==> src/rtl/pwm_delayed_gen.sv <==
// Delayed-start PWM generator driven by HPS PIO controls (enable, duty, period).
// Period and duty are shadowed and reloaded only at period boundaries.
module pwm_delayed_gen #(
  parameter int DELAY_CYCLES = 50000000,
  parameter int PERIOD_W     = 25,
  parameter int DUTY_W       = 8
) (
  input  logic                clk_clk,
  input  logic                reset,
  input  logic                enable_in,
  input  logic [DUTY_W-1:0]   duty_cycle_in,
  input  logic [PERIOD_W-1:0] freq_clk_in,
  output logic                pwm_out,
  output logic                running,
  output logic                period_tick
);

  localparam int PROD_W = PERIOD_W + DUTY_W;
  localparam int DCNT_W = (DELAY_CYCLES > 1) ? $clog2(DELAY_CYCLES) : 1;
  localparam logic [DCNT_W-1:0] DLAST =
    (DELAY_CYCLES > 0) ? DCNT_W'(DELAY_CYCLES - 1) : '0;

  typedef enum logic [1:0] {
    S_IDLE  = 2'd0,
    S_DELAY = 2'd1,
    S_RUN   = 2'd2
  } state_t;

  state_t              state_q, state_d;
  logic [DCNT_W-1:0]   dcnt_q, dcnt_d;
  logic [PERIOD_W-1:0] cnt_q, cnt_d;
  logic [PERIOD_W-1:0] p_q, p_d;
  logic [PERIOD_W-1:0] high_q, high_d;

  logic [PERIOD_W-1:0] p_live;
  logic [PERIOD_W-1:0] h_live;
  logic [PROD_W-1:0]   prod;
  logic                last_cyc;
  logic                run_d, pwm_d, tick_d;

  // Periods of 0 or 1 cycles cannot hold both a high and a low phase.
  assign p_live   = (freq_clk_in < PERIOD_W'(2)) ? PERIOD_W'(2) : freq_clk_in;
  assign prod     = {{DUTY_W{1'b0}}, p_live} * {{PERIOD_W{1'b0}}, duty_cycle_in};
  assign h_live   = (&duty_cycle_in) ? p_live : prod[PROD_W-1:DUTY_W];
  assign last_cyc = (cnt_q == p_q - PERIOD_W'(1));

  always_comb begin
    state_d = state_q;
    dcnt_d  = dcnt_q;
    cnt_d   = cnt_q;
    p_d     = p_q;
    high_d  = high_q;
    case (state_q)
      S_IDLE: begin
        if (enable_in) begin
          if (DELAY_CYCLES == 0) begin
            state_d = S_RUN;
            cnt_d   = '0;
            p_d     = p_live;
            high_d  = h_live;
          end else begin
            state_d = S_DELAY;
            dcnt_d  = '0;
          end
        end
      end
      S_DELAY: begin
        if (!enable_in) begin
          state_d = S_IDLE;
        end else if (dcnt_q == DLAST) begin
          state_d = S_RUN;
          cnt_d   = '0;
          p_d     = p_live;
          high_d  = h_live;
        end else begin
          dcnt_d = dcnt_q + DCNT_W'(1);
        end
      end
      S_RUN: begin
        if (!enable_in) begin
          state_d = S_IDLE;
        end else if (last_cyc) begin
          cnt_d  = '0;
          p_d    = p_live;
          high_d = h_live;
        end else begin
          cnt_d = cnt_q + PERIOD_W'(1);
        end
      end
      default: state_d = S_IDLE;
    endcase
  end

  // Outputs are decoded from next-state values so the registers line up with cnt.
  assign run_d  = (state_d == S_RUN);
  assign pwm_d  = run_d && (cnt_d < high_d);
  assign tick_d = run_d && (cnt_d == p_d - PERIOD_W'(1));

  always_ff @(posedge clk_clk) begin
    if (reset) begin
      state_q     <= S_IDLE;
      dcnt_q      <= '0;
      cnt_q       <= '0;
      p_q         <= '0;
      high_q      <= '0;
      pwm_out     <= 1'b0;
      running     <= 1'b0;
      period_tick <= 1'b0;
    end else begin
      state_q     <= state_d;
      dcnt_q      <= dcnt_d;
      cnt_q       <= cnt_d;
      p_q         <= p_d;
      high_q      <= high_d;
      pwm_out     <= pwm_d;
      running     <= run_d;
      period_tick <= tick_d;
    end
  end

endmodule
==> config.mk <==
export PLATFORM = asap7
export DESIGN_NAME = pwm_delayed_gen
export DESIGN_NICKNAME = d
export VERILOG_FILES = /design/src/rtl/pwm_delayed_gen.sv
export SDC_FILE = /design/constraint.sdc
export NUM_CORES = 1
export LEC_CHECK = 0
export ABC_AREA = 1
export BUFFER_PORTS_ARGS = -buffer_cell BUFx2_ASAP7_75t_R
export CAP_MARGIN = 20
export CORE_AREA = 1 1 25.3 25.5
export CORNER = TC
export CTS_CLUSTER_SIZE = 12
export DETAILED_ROUTE_END_ITERATION = 8
export DIE_AREA = 0 0 26.3 26.5
export HOLD_SLACK_MARGIN = 5.0
export SLEW_MARGIN = 30
export SYNTH_ARGS = -nofsm -noshare
export SYNTH_HDL_FRONTEND = slang
export SYNTH_SLANG_ARGS = --single-unit
==> constraint.sdc <==
# times in ps, capacitances in fF
create_clock -name clk_clk -period 2760 [get_ports clk_clk]
set_input_delay 552 -clock clk_clk [delete_from_list [all_inputs] [get_ports clk_clk]]
set_output_delay 552 -clock clk_clk [all_outputs]
set_load 2 [all_outputs]
# After elaboration in Yosys (flattened, before gate mapping)
# Cells that the tools add are included.
# word_totals
out_inout_bits,3
regBits,106
inputBits,36
elab_cells,56
# classes
eq_ne,9
multipliers,1
n_reduce_logical,6
n_addsub,4
magnitude_cmp,2
muxes,26
# op_table
operator,count
two-way mux 25 bit,14
case mux 25 bit (2 select lines),3
two-way mux 26 bit,3
case mux 26 bit (2 select lines),1
equality test 25 bit,2
"subtractor 25 x 1 -> 25 bit, second input constant",2
multiplier 25 x 8 -> 33 bit,1
"adder 26 x 1 -> 26 bit, second input constant",1
"equality test 26 bit, second input constant",1
"adder 25 x 1 -> 25 bit, second input constant",1
"< comparator 25 x 2 -> 1 bit, second input constant",1
< comparator 25 bit,1
two-way mux 2 bit,4
AND reduction 8 bit,1
"inequality test 2 bit, second input constant",3
case mux 2 bit (3 select lines),1
"equality test 2 bit, second input constant",2
AND reduction 4 bit,1
"equality test 2 x 1 -> 1 bit, second input constant",1
logical AND 1 bit,2
logical NOT 2 bit,1
nonzero test 2 bit,1

# Depth between registers and ports, before layout
# Gate-level depths: netlist of the first run.
# depth
depth_word,9
mapped_depth,37
depth_no_buf,35

# Worst setup path before layout of the first run
# No wires, ideal clock.
# synth_timing
path_type,in2reg
start,in freq_clk_in[5]
end,reg pwm_out
t_required_ps,2739.3
arrival_ps,1409.7
setup_ps,20.7
path_slack_ps,1329.6
cell_stages,34
path_buffers,2
cell_sequence,BUFx2 > INVx1 > AND4x1 > NAND2x1 > OR5x1 > BUFx2 > NAND2x1 > AND2x2 > XOR2x2 > XOR2x2 > FAx1 > INVx1 > FAx1 > INVx1 > FAx1 > XOR2x2 > AO21x1 > AO21x1 > AO221x1 > AOI21x1 > OAI21x1 > AOI21x1 > XNOR2x2 > AO21x1 > NAND2x1 > OA21x2 > XOR2x2 > OAI21x1 > NOR2x1 > NAND2x1 > AOI21x1 > OAI21x1 > NAND2x1 > NOR2x1
# synth_via
elab_chain_len,9
elab_cells_between_ends,11
classes_between,mul: 1; order compare: 2; mux: 7; reduce/logical: 1
# synth_lines
item,line_no,text
start: declaration,12,"input logic [PERIOD_W-1:0] freq_clk_in,"
< comparator 25 x 2 -> 1 bit,42,assign p_live = (freq_clk_in < PERIOD_W'(2)) ? PERIOD_W'(2) : freq_clk_in;
two-way mux 25 bit *,42,
multiplier 25 x 8 -> 33 bit,43,"assign prod = {{DUTY_W{1'b0}}, p_live} * {{PERIOD_W{1'b0}}, duty_cycle_in};"
two-way mux 25 bit *,44,assign h_live = (&duty_cycle_in) ? p_live : prod[PROD_W-1:DUTY_W];
two-way mux 25 bit (on tied branches),"82, 70",
two-way mux 25 bit (on tied branches),"80, 68",
case mux 25 bit (2 select lines) *,53,case (state_q)
< comparator 25 bit *,96,assign pwm_d = run_d && (cnt_d < high_d);
logical AND 1 bit *,96,
end signal: assignment,115,pwm_out <= pwm_d;
end: declaration,13,"output logic pwm_out,"
# Every way passes the cells marked *; elsewhere a longest branch is shown, timed or not.
# A chain may end at the register's enable or synchronous reset.

# Worst setup path in the final report of the first run
# Same ends and word-level chain as after synthesis.

==> results.tsv, run 1 <==
metric	value	unit
synthesized-area fraction occupied by and/or/nand/nor cells	35.4	%
Die X	26.3	um
adder-cell share of the synthesized area	12.3	%
clk slew on worst S/H paths	22	ps
Fmax	688	MHz
top_reg_cell synth	DFFHQNx1	
main combinational cell family by area after synthesis	simple AND/OR/NAND/NOR gates	
Synth cell types	41	
CTS Hold Bufs	0	
area grow syn2layout	2.14	%
CTS Sinks	105	
relative slew slack	40.4	%
Clk Latency, worst-skew pair	62	ps
Worst Setup Slack post-DPL	1244	ps
DR iter-0 viols	195	
Post-DP HPWL	4120	um
routed len/inst	2.25	um
P_leak	215	nW
Diodes inserted	0	
TNS Setup	0	ps
CP Depth	33	
CTS max path bufs	2	
total chip power	325	uW
Switching Share	46.5	%
Reg-to-Reg End	period_tick	
crit-path max FO	10	
Post-DRT Antenna Nets	0	
GRT Util Overall	9.12	%
Routability Congestion	0.578	
PD cells	1360	nW/um2
first-pass GRT wire length	8220	um
asr flop ratio synth	0	%
minimum hold slack	64.8	ps
post-synthesis cell area	234	um2
CTS tree	done	
Core Rows	90	
Root Driver	BUFx8	
XOR/XNOR share of the synthesized area	10.4	%
Clock Skew	6.77	ps
Die ar.	697	um2
Worst Max-Slew Pin Slew	191	ps
GRT overflow	0	
Max Slew Vio Count	0	
Hold Crit Endpoint	dcnt_q[4]	
DRC Markers	0	
post-synth net total	2318	
Critical Path Most Common Cell	NOR2x1	
sequential share of power	13.8	%
Filler cells	3024	
worst path buffer plus inverter count	4	
M2 Track Usage GR	20.8	%
worst reg-to-reg setup slack	1859	ps
Tcrit/Tclk final	52.7	%
grt M4 use	1.59	%
GR Layer Usage M3	20.2	%
WP data arrival	1508	ps
Clock power frac	11.0	%
multi-input logic area	177	um2
total I/O pin count	39	
Critical Path Max Stage Delay	69	ps
# setup viols final	0	
max-cap violations	0	
DP Area	235	um2
post_cts resized	0	
Port Buffer Count	38	
GRT busiest layer	M2	
ranking of synthesized cells by area	DFFHQNx1 13%, FAx1 12%, AND2x2 11%	
Mean Syn Cell Area	0.109	um2
Post-Route WL	5160	um
status	completed	
worst hold path startpoint	dcnt_q[4]	
Yosys warning total	1	
Via-to-Cell Ratio	7.15	
Compound-Gate Fraction of Synth Area	17.5	%
most frequent cell after synthesis	INVx1	
post-CTS setup buffers	0	
Crit Path Category	in -> reg	
vias	16400	
largest area contributor in the synthesized netlist	DFFHQNx1	
post-route cell area	239	um2
final critical-path setup slack	1305	ps
CP Capture Type	flop	
largest net degree at the start of global routing	53	
Internal	174	uW
Core ar.	589	um2
y dimension of the die	26.5	um
RR Startpoint	p_q[1]	
hold path cells	2	
CP required	2813	ps
Commonest cells post-synth	441 x INVx1, 292 x AND2x2, 186 x NOR2x1	
crit path max-delay cell type	FAx1	
post-synth top area share	13.1	%
RSZ-0062 raised after global routing	no	
NumNets Final	2283	
Pre-antenna DRT Iters	4	
power share of the combinational group	75.2	%
switching power	151	uW
vias in the first global route	15900	
VDD IR-drop max	0.000926	V
Yosys reg bits	105	
share of cells above drive strength 1	28.9	%
reg2reg path depth	27	
Post-Syn Instances	2147	
CTS Buf Count	9	
H-tree Lvls	3	
Final min period	1455	ps
Storage cell area	30.6	um2
Initial Util	39.7	%
Hold Violations, Final	0	
sequential area share after synthesis	13.1	%
min-delay worst type	reg -> reg	
largest delay contributor family on the critical path	simple AND/OR/NAND/NOR gates	
CP startpoint kind	primary input	
## area by class of cell
type	instances	area share, %
well taps	180	2.20
repair buffers	46	1.45
inverters	443	8.13
flip-flops and latches	105	12.8
clock inverters	6	0.556
multi-input cells	1507	74.0
clock buffers	10	0.843
## worst max path at each step
stage                         end  slack [ps]            from
final                     pwm_out        1305  freq_clk_in[5]
after global routing      pwm_out        1262  freq_clk_in[5]
after CTS                 pwm_out        1311  freq_clk_in[5]
after detailed placement  pwm_out        1244  freq_clk_in[5]
after global placement    pwm_out        1260  freq_clk_in[5]
after floorplan           pwm_out        1330  freq_clk_in[5]
## tightest hold or removal path: cells and delay by family (launching register included)
family           cells  cell delay [ps]
DFF                  1               56
and+or+nand+nor      2               24
## routing by layer
layer | wire, um | vias to the layer above
M3 | 2720 | 669
M7 | 0 | -
M2 | 2020 | 9403
M1 | - | 6298
M4 | 350 | 51
M5 | 75 | 0
M6 | 0 | 0
## power by group through the flow
stage | combinational (mW) | sequential [mW] | clock, mW
CTS | 0.245 | 0.0449 | 0.0362
global placement | 0.244 | 0.0468 | 0
finish | 0.245 | 0.0448 | 0.0360
global route | 0.257 | 0.0448 | 0.0377
detailed placement | 0.245 | 0.0468 | 0
floorplan | 0.223 | 0.0468 | 0
## layout by cell type (no fill, tap or decap), drive strengths merged, types with 8 or more instances in the layout
cell / n
AO22: 22
AO21: 90
OA21: 34
MAJ: 9
OA22: 8
BUF: 56
AND5: 9
INV: 446
OR2: 10
AND4: 17
AND3: 72
NAND2: 154
AND2: 293
OR3: 19
OAI21: 90
OR4: 10
XOR2: 122
XNOR2: 30
DFFHQN: 105
AO32: 22
NAND3: 37
AOI21: 66
NOR3: 23
NOR2: 196
FA: 135
## sequential cells by signal (all words and copies together), names as in the netlist
| name | count |
|---|---|
| dcnt_q | 26 |
| cnt_q | 25 |
| high_q | 25 |
| p_q | 25 |
| period_tick | 1 |
| pwm_out | 1 |
| running | 1 |
| state_q | 1 |
## cell families (layout without fill, tap and decap cells)
family	after synthesis	in the layout
DFF	105	105
AOI/OAI and AO/OA	364	364
xor gates and xnor gates	152	152
and+or+nand+nor	847	847
adders and majority gates	144	144
buffers and inverters	535	505
## stage by stage
stage	utilization (%)	instances
floorplan	-	2147
detailed placement	40.0	2281
finish	40.5	2297
global placement	40.0	2281
global route	40.5	2297
CTS	40.5	2297
No activity file was read; power rests on OpenSTA's default activity.
==> inputs of run 2 (changes only) <==
--- a/config.mk
+++ b/config.mk
@@ -5,14 +5,14 @@
 export SDC_FILE = /design/constraint.sdc
 export NUM_CORES = 1
 export LEC_CHECK = 0
-export ABC_AREA = 1
+export ABC_AREA = 0
 export BUFFER_PORTS_ARGS = -buffer_cell BUFx2_ASAP7_75t_R
 export CAP_MARGIN = 20
-export CORE_AREA = 1 1 25.3 25.5
+export CORE_AREA = 1 1 24.3 24.5
 export CORNER = TC
 export CTS_CLUSTER_SIZE = 12
 export DETAILED_ROUTE_END_ITERATION = 8
-export DIE_AREA = 0 0 26.3 26.5
+export DIE_AREA = 0 0 25.3 25.5
 export HOLD_SLACK_MARGIN = 5.0
 export SLEW_MARGIN = 30
 export SYNTH_ARGS = -nofsm -noshare
==> constraint.sdc (replaced) <==
# times in ps, capacitances in fF
create_clock -name clk_clk -period 1230 [get_ports clk_clk]
set_input_delay 246 -clock clk_clk [delete_from_list [all_inputs] [get_ports clk_clk]]
set_output_delay 246 -clock clk_clk [all_outputs]
set_load 2 [all_outputs]
==> results.tsv, run 2 <==
metric	value	unit	change
Internal	414	uW	+140%
CTS max path bufs	2		unchanged
CTS tree	done		
RSZ-0062 raised after global routing	no		
NumNets Final	2040		-11%
WP data arrival	1229	ps	-278 ps
asr flop ratio synth	0	%	unchanged
area grow syn2layout	2.40	%	
Synth cell types	44		+7.3%
Mean Syn Cell Area	0.113	um2	+4.0%
M2 Wirelength	1890	um	-6.3%
DR WL M4	319	um	-8.9%
Via-to-Cell Ratio	7.51		+5.0%
clk slew on worst S/H paths	20	ps	-2 ps
most frequent cell after synthesis	INVx1		
max-cap violations	0		unchanged
CP Capture Type	flop		
most common cell after layout, fill and taps aside	INVx1		
Clock power frac	9.5	%	-1.5 points
Worst Max-Slew Pin Slew	216	ps	+25.4 ps
Switching Share	44.2	%	-2.3 points
TNS Setup	0	ps	unchanged
Port Buffer Count	38		unchanged
routed len/inst	2.21	um	-1.6%
largest net degree at the start of global routing	48		-9.4%
Yosys reg bits	105		unchanged
relative slew slack	32.5	%	-7.9 points
sequential share of power	13.6	%	-0.2 points
Filler cells	2810		-7.1%
Clock Skew	4.43	ps	-2.33 ps
Initial Util	39.6	%	about the same
largest register by flop count	dcnt_q		
CP required	1283	ps	-1530 ps
top_reg_cell synth	DFFHQNx1		
Root Driver	BUFx8		
GRT overflow	0		unchanged
post-CTS setup buffers	0		unchanged
Tcrit/Tclk final	95.6	%	
Max Slew Vio Count	0		unchanged
H-tree Lvls	3		unchanged
Fmax	850	MHz	
Post-Syn Instances	1892		-12%
worst hold path startpoint	high_q[22]		
post-synth net total	2063		-11%
Commonest cells post-synth	288 x INVx1, 248 x AND2x2, 135 x FAx1		
Post-Route WL	4520	um	-12%
Reg-to-Reg End	period_tick		
P_leak	203	nW	-5.4%
Die ar.	645	um2	-7.4%
worst reg-to-reg setup slack	331	ps	-1528 ps
minimum hold slack	66.8	ps	+1.97 ps
DRC Markers	0		unchanged
most frequent cells in the layout	288 x INVx1, 248 x AND2x2, 135 x FAx1		
Routability Congestion	0.558		-3.6%
Post-DP HPWL	3580	um	-13%
largest area contributor in the synthesized netlist	DFFHQNx1		
CTS Sinks	105		unchanged
min-delay worst type	reg -> reg		
Pre-antenna DRT Iters	4		unchanged
Hold Violations, Final	0		unchanged
Core Rows	86		-4.4%
first-pass GRT wire length	7190	um	-12%
Post-DRT Antenna Nets	0		unchanged
Worst Setup Slack post-DPL	0.231	ps	-1244 ps
Worst Setup SP	freq_clk_in[21]		
CP startpoint kind	primary input		
vias	15400		-6.5%
DR iter-0 viols	354		+82%
Yosys warning total	1		unchanged
Core ar.	540	um2	-8.3%
RR Startpoint	dcnt_q[0]		
share of cells above drive strength 1	37.4	%	+8.5 points
status	completed		
M3 WL	2280	um	-16%
vias in the first global route	14100		-11%
power share of the combinational group	76.9	%	+1.7 points
Diodes inserted	0		unchanged
post_cts resized	0		unchanged
Final min period	1176	ps	
# setup viols final	0		unchanged
switching power	328	uW	+120%
y dimension of the die	25.5	um	-3.8%
Hold Crit Endpoint	high_q[22]		
Clk Latency, worst-skew pair	58	ps	-5 ps
total I/O pin count	39		unchanged
Die X	25.3	um	-3.8%
CTS Hold Bufs	0		unchanged
Crit Path Category	in -> reg		
crit-path max FO	11		+1
ranking of synthesized cells by area	DFFHQNx1 14%, FAx1 13%, AND2x2 10%		
VDD IR-drop max	0.00116	V	+26%
hold path cells	2		unchanged
post-synthesis cell area	214	um2	-8.4%
GRT Util Overall	8.54	%	-0.58 points
sequential area share after synthesis	14.3	%	+1.2 points
max FFs per register	26		unchanged
post-synth top area share	14.3	%	+1.2 points
CTS Buf Count	9		unchanged
PD cells	3390	nW/um2	+150%
reg2reg path depth	17		-37%
final critical-path setup slack	53.6	ps	-1252 ps
[run 2: final cells by class]
| type | instances | area [um2] | share of cell area, % |
|---|---|---|---|
| Inverter | 288 | 12.6 | 5.74 |
| Timing Repair Buffer | 68 | 5.39 | 2.46 |
| Tap cell | 172 | 5.02 | 2.29 |
| Clock buffer | 14 | 2.29 | 1.04 |
| Clock inverter | 1 | 0.0729 | 0.0332 |
| Sequential cell | 105 | 30.6 | 14.0 |
| Multi-Input combinational cell | 1397 | 163 | 74.5 |
[run 2: per-stage QoR]
step	instance area, um2	cells	utilization [%]	power [mW]
after floorplan	214	1892	-	0.630
after global placement	217	2030	40.2	0.674
after detailed placement	217	2030	40.2	0.677
after CTS	219	2045	40.6	0.745
after global routing	219	2045	40.6	0.775
final	219	2045	40.6	0.743
[run 2: kinds of logic (layout without fill, tap and decap cells)]
family,after synthesis,in the layout,share of synthesized area (%)
AO/OA/AOI/OAI,280,280,15.7
XOR/XNOR,144,144,10.8
adder cells (fa/ha/maj),180,180,15.6
buffers and inverters,390,371,9.45
flip-flops,105,105,14.3
AND/OR/NAND/NOR,793,793,34.2
[run 2: worst max-delay path by stage]
stage	endpoint	depth (start not counted)
final	pwm_out	28
after global routing	pwm_out	28
after CTS	pwm_out	28
after floorplan	pwm_out	29
after detailed placement	pwm_out	28
after global placement	pwm_out	28
[run 2: critical path, cell delays in order]
cell	delay, ps
BUFx2	28
OR4x1	47
OR2x2	33
OR3x1	37
BUFx3	28
AND3x1	24
FAx1	42
INVx1	20
FAx1	43
INVx1	20
FAx1	45
INVx1	21
FAx1	129
OR2x2	52
MAJx2	35
MAJx2	32
OR2x2	28
INVx1	11
AO211x2	35
AO31x2	30
AO21x1	28
XNOR2x2	38
OA211x2	32
NOR2x1	18
XNOR2x2	39
OR4x1	38
AO31x2	22
AO21x1	20
[run 2: routing by layer]
metal	vias to the layer above	global-route usage (%)	part of all wire (%)
M1	5809	-	-
M2	8835	21.5	42
M3	682	17.9	50
M4	26	0.884	7.1
M5	0	0.903	0.75
M6	0	0	0
M7	-	0	0
[run 2: power groups by stage]
stage | logic, mW | clock network (mW) | registers [mW]
2_1_floorplan | 0.525 | 0 | 0.105
3_3_place_gp | 0.569 | 0 | 0.105
3_5_place_dp | 0.572 | 0 | 0.105
4_1_cts | 0.572 | 0.0716 | 0.101
5_1_grt | 0.599 | 0.0746 | 0.101
6_report | 0.571 | 0.0704 | 0.101
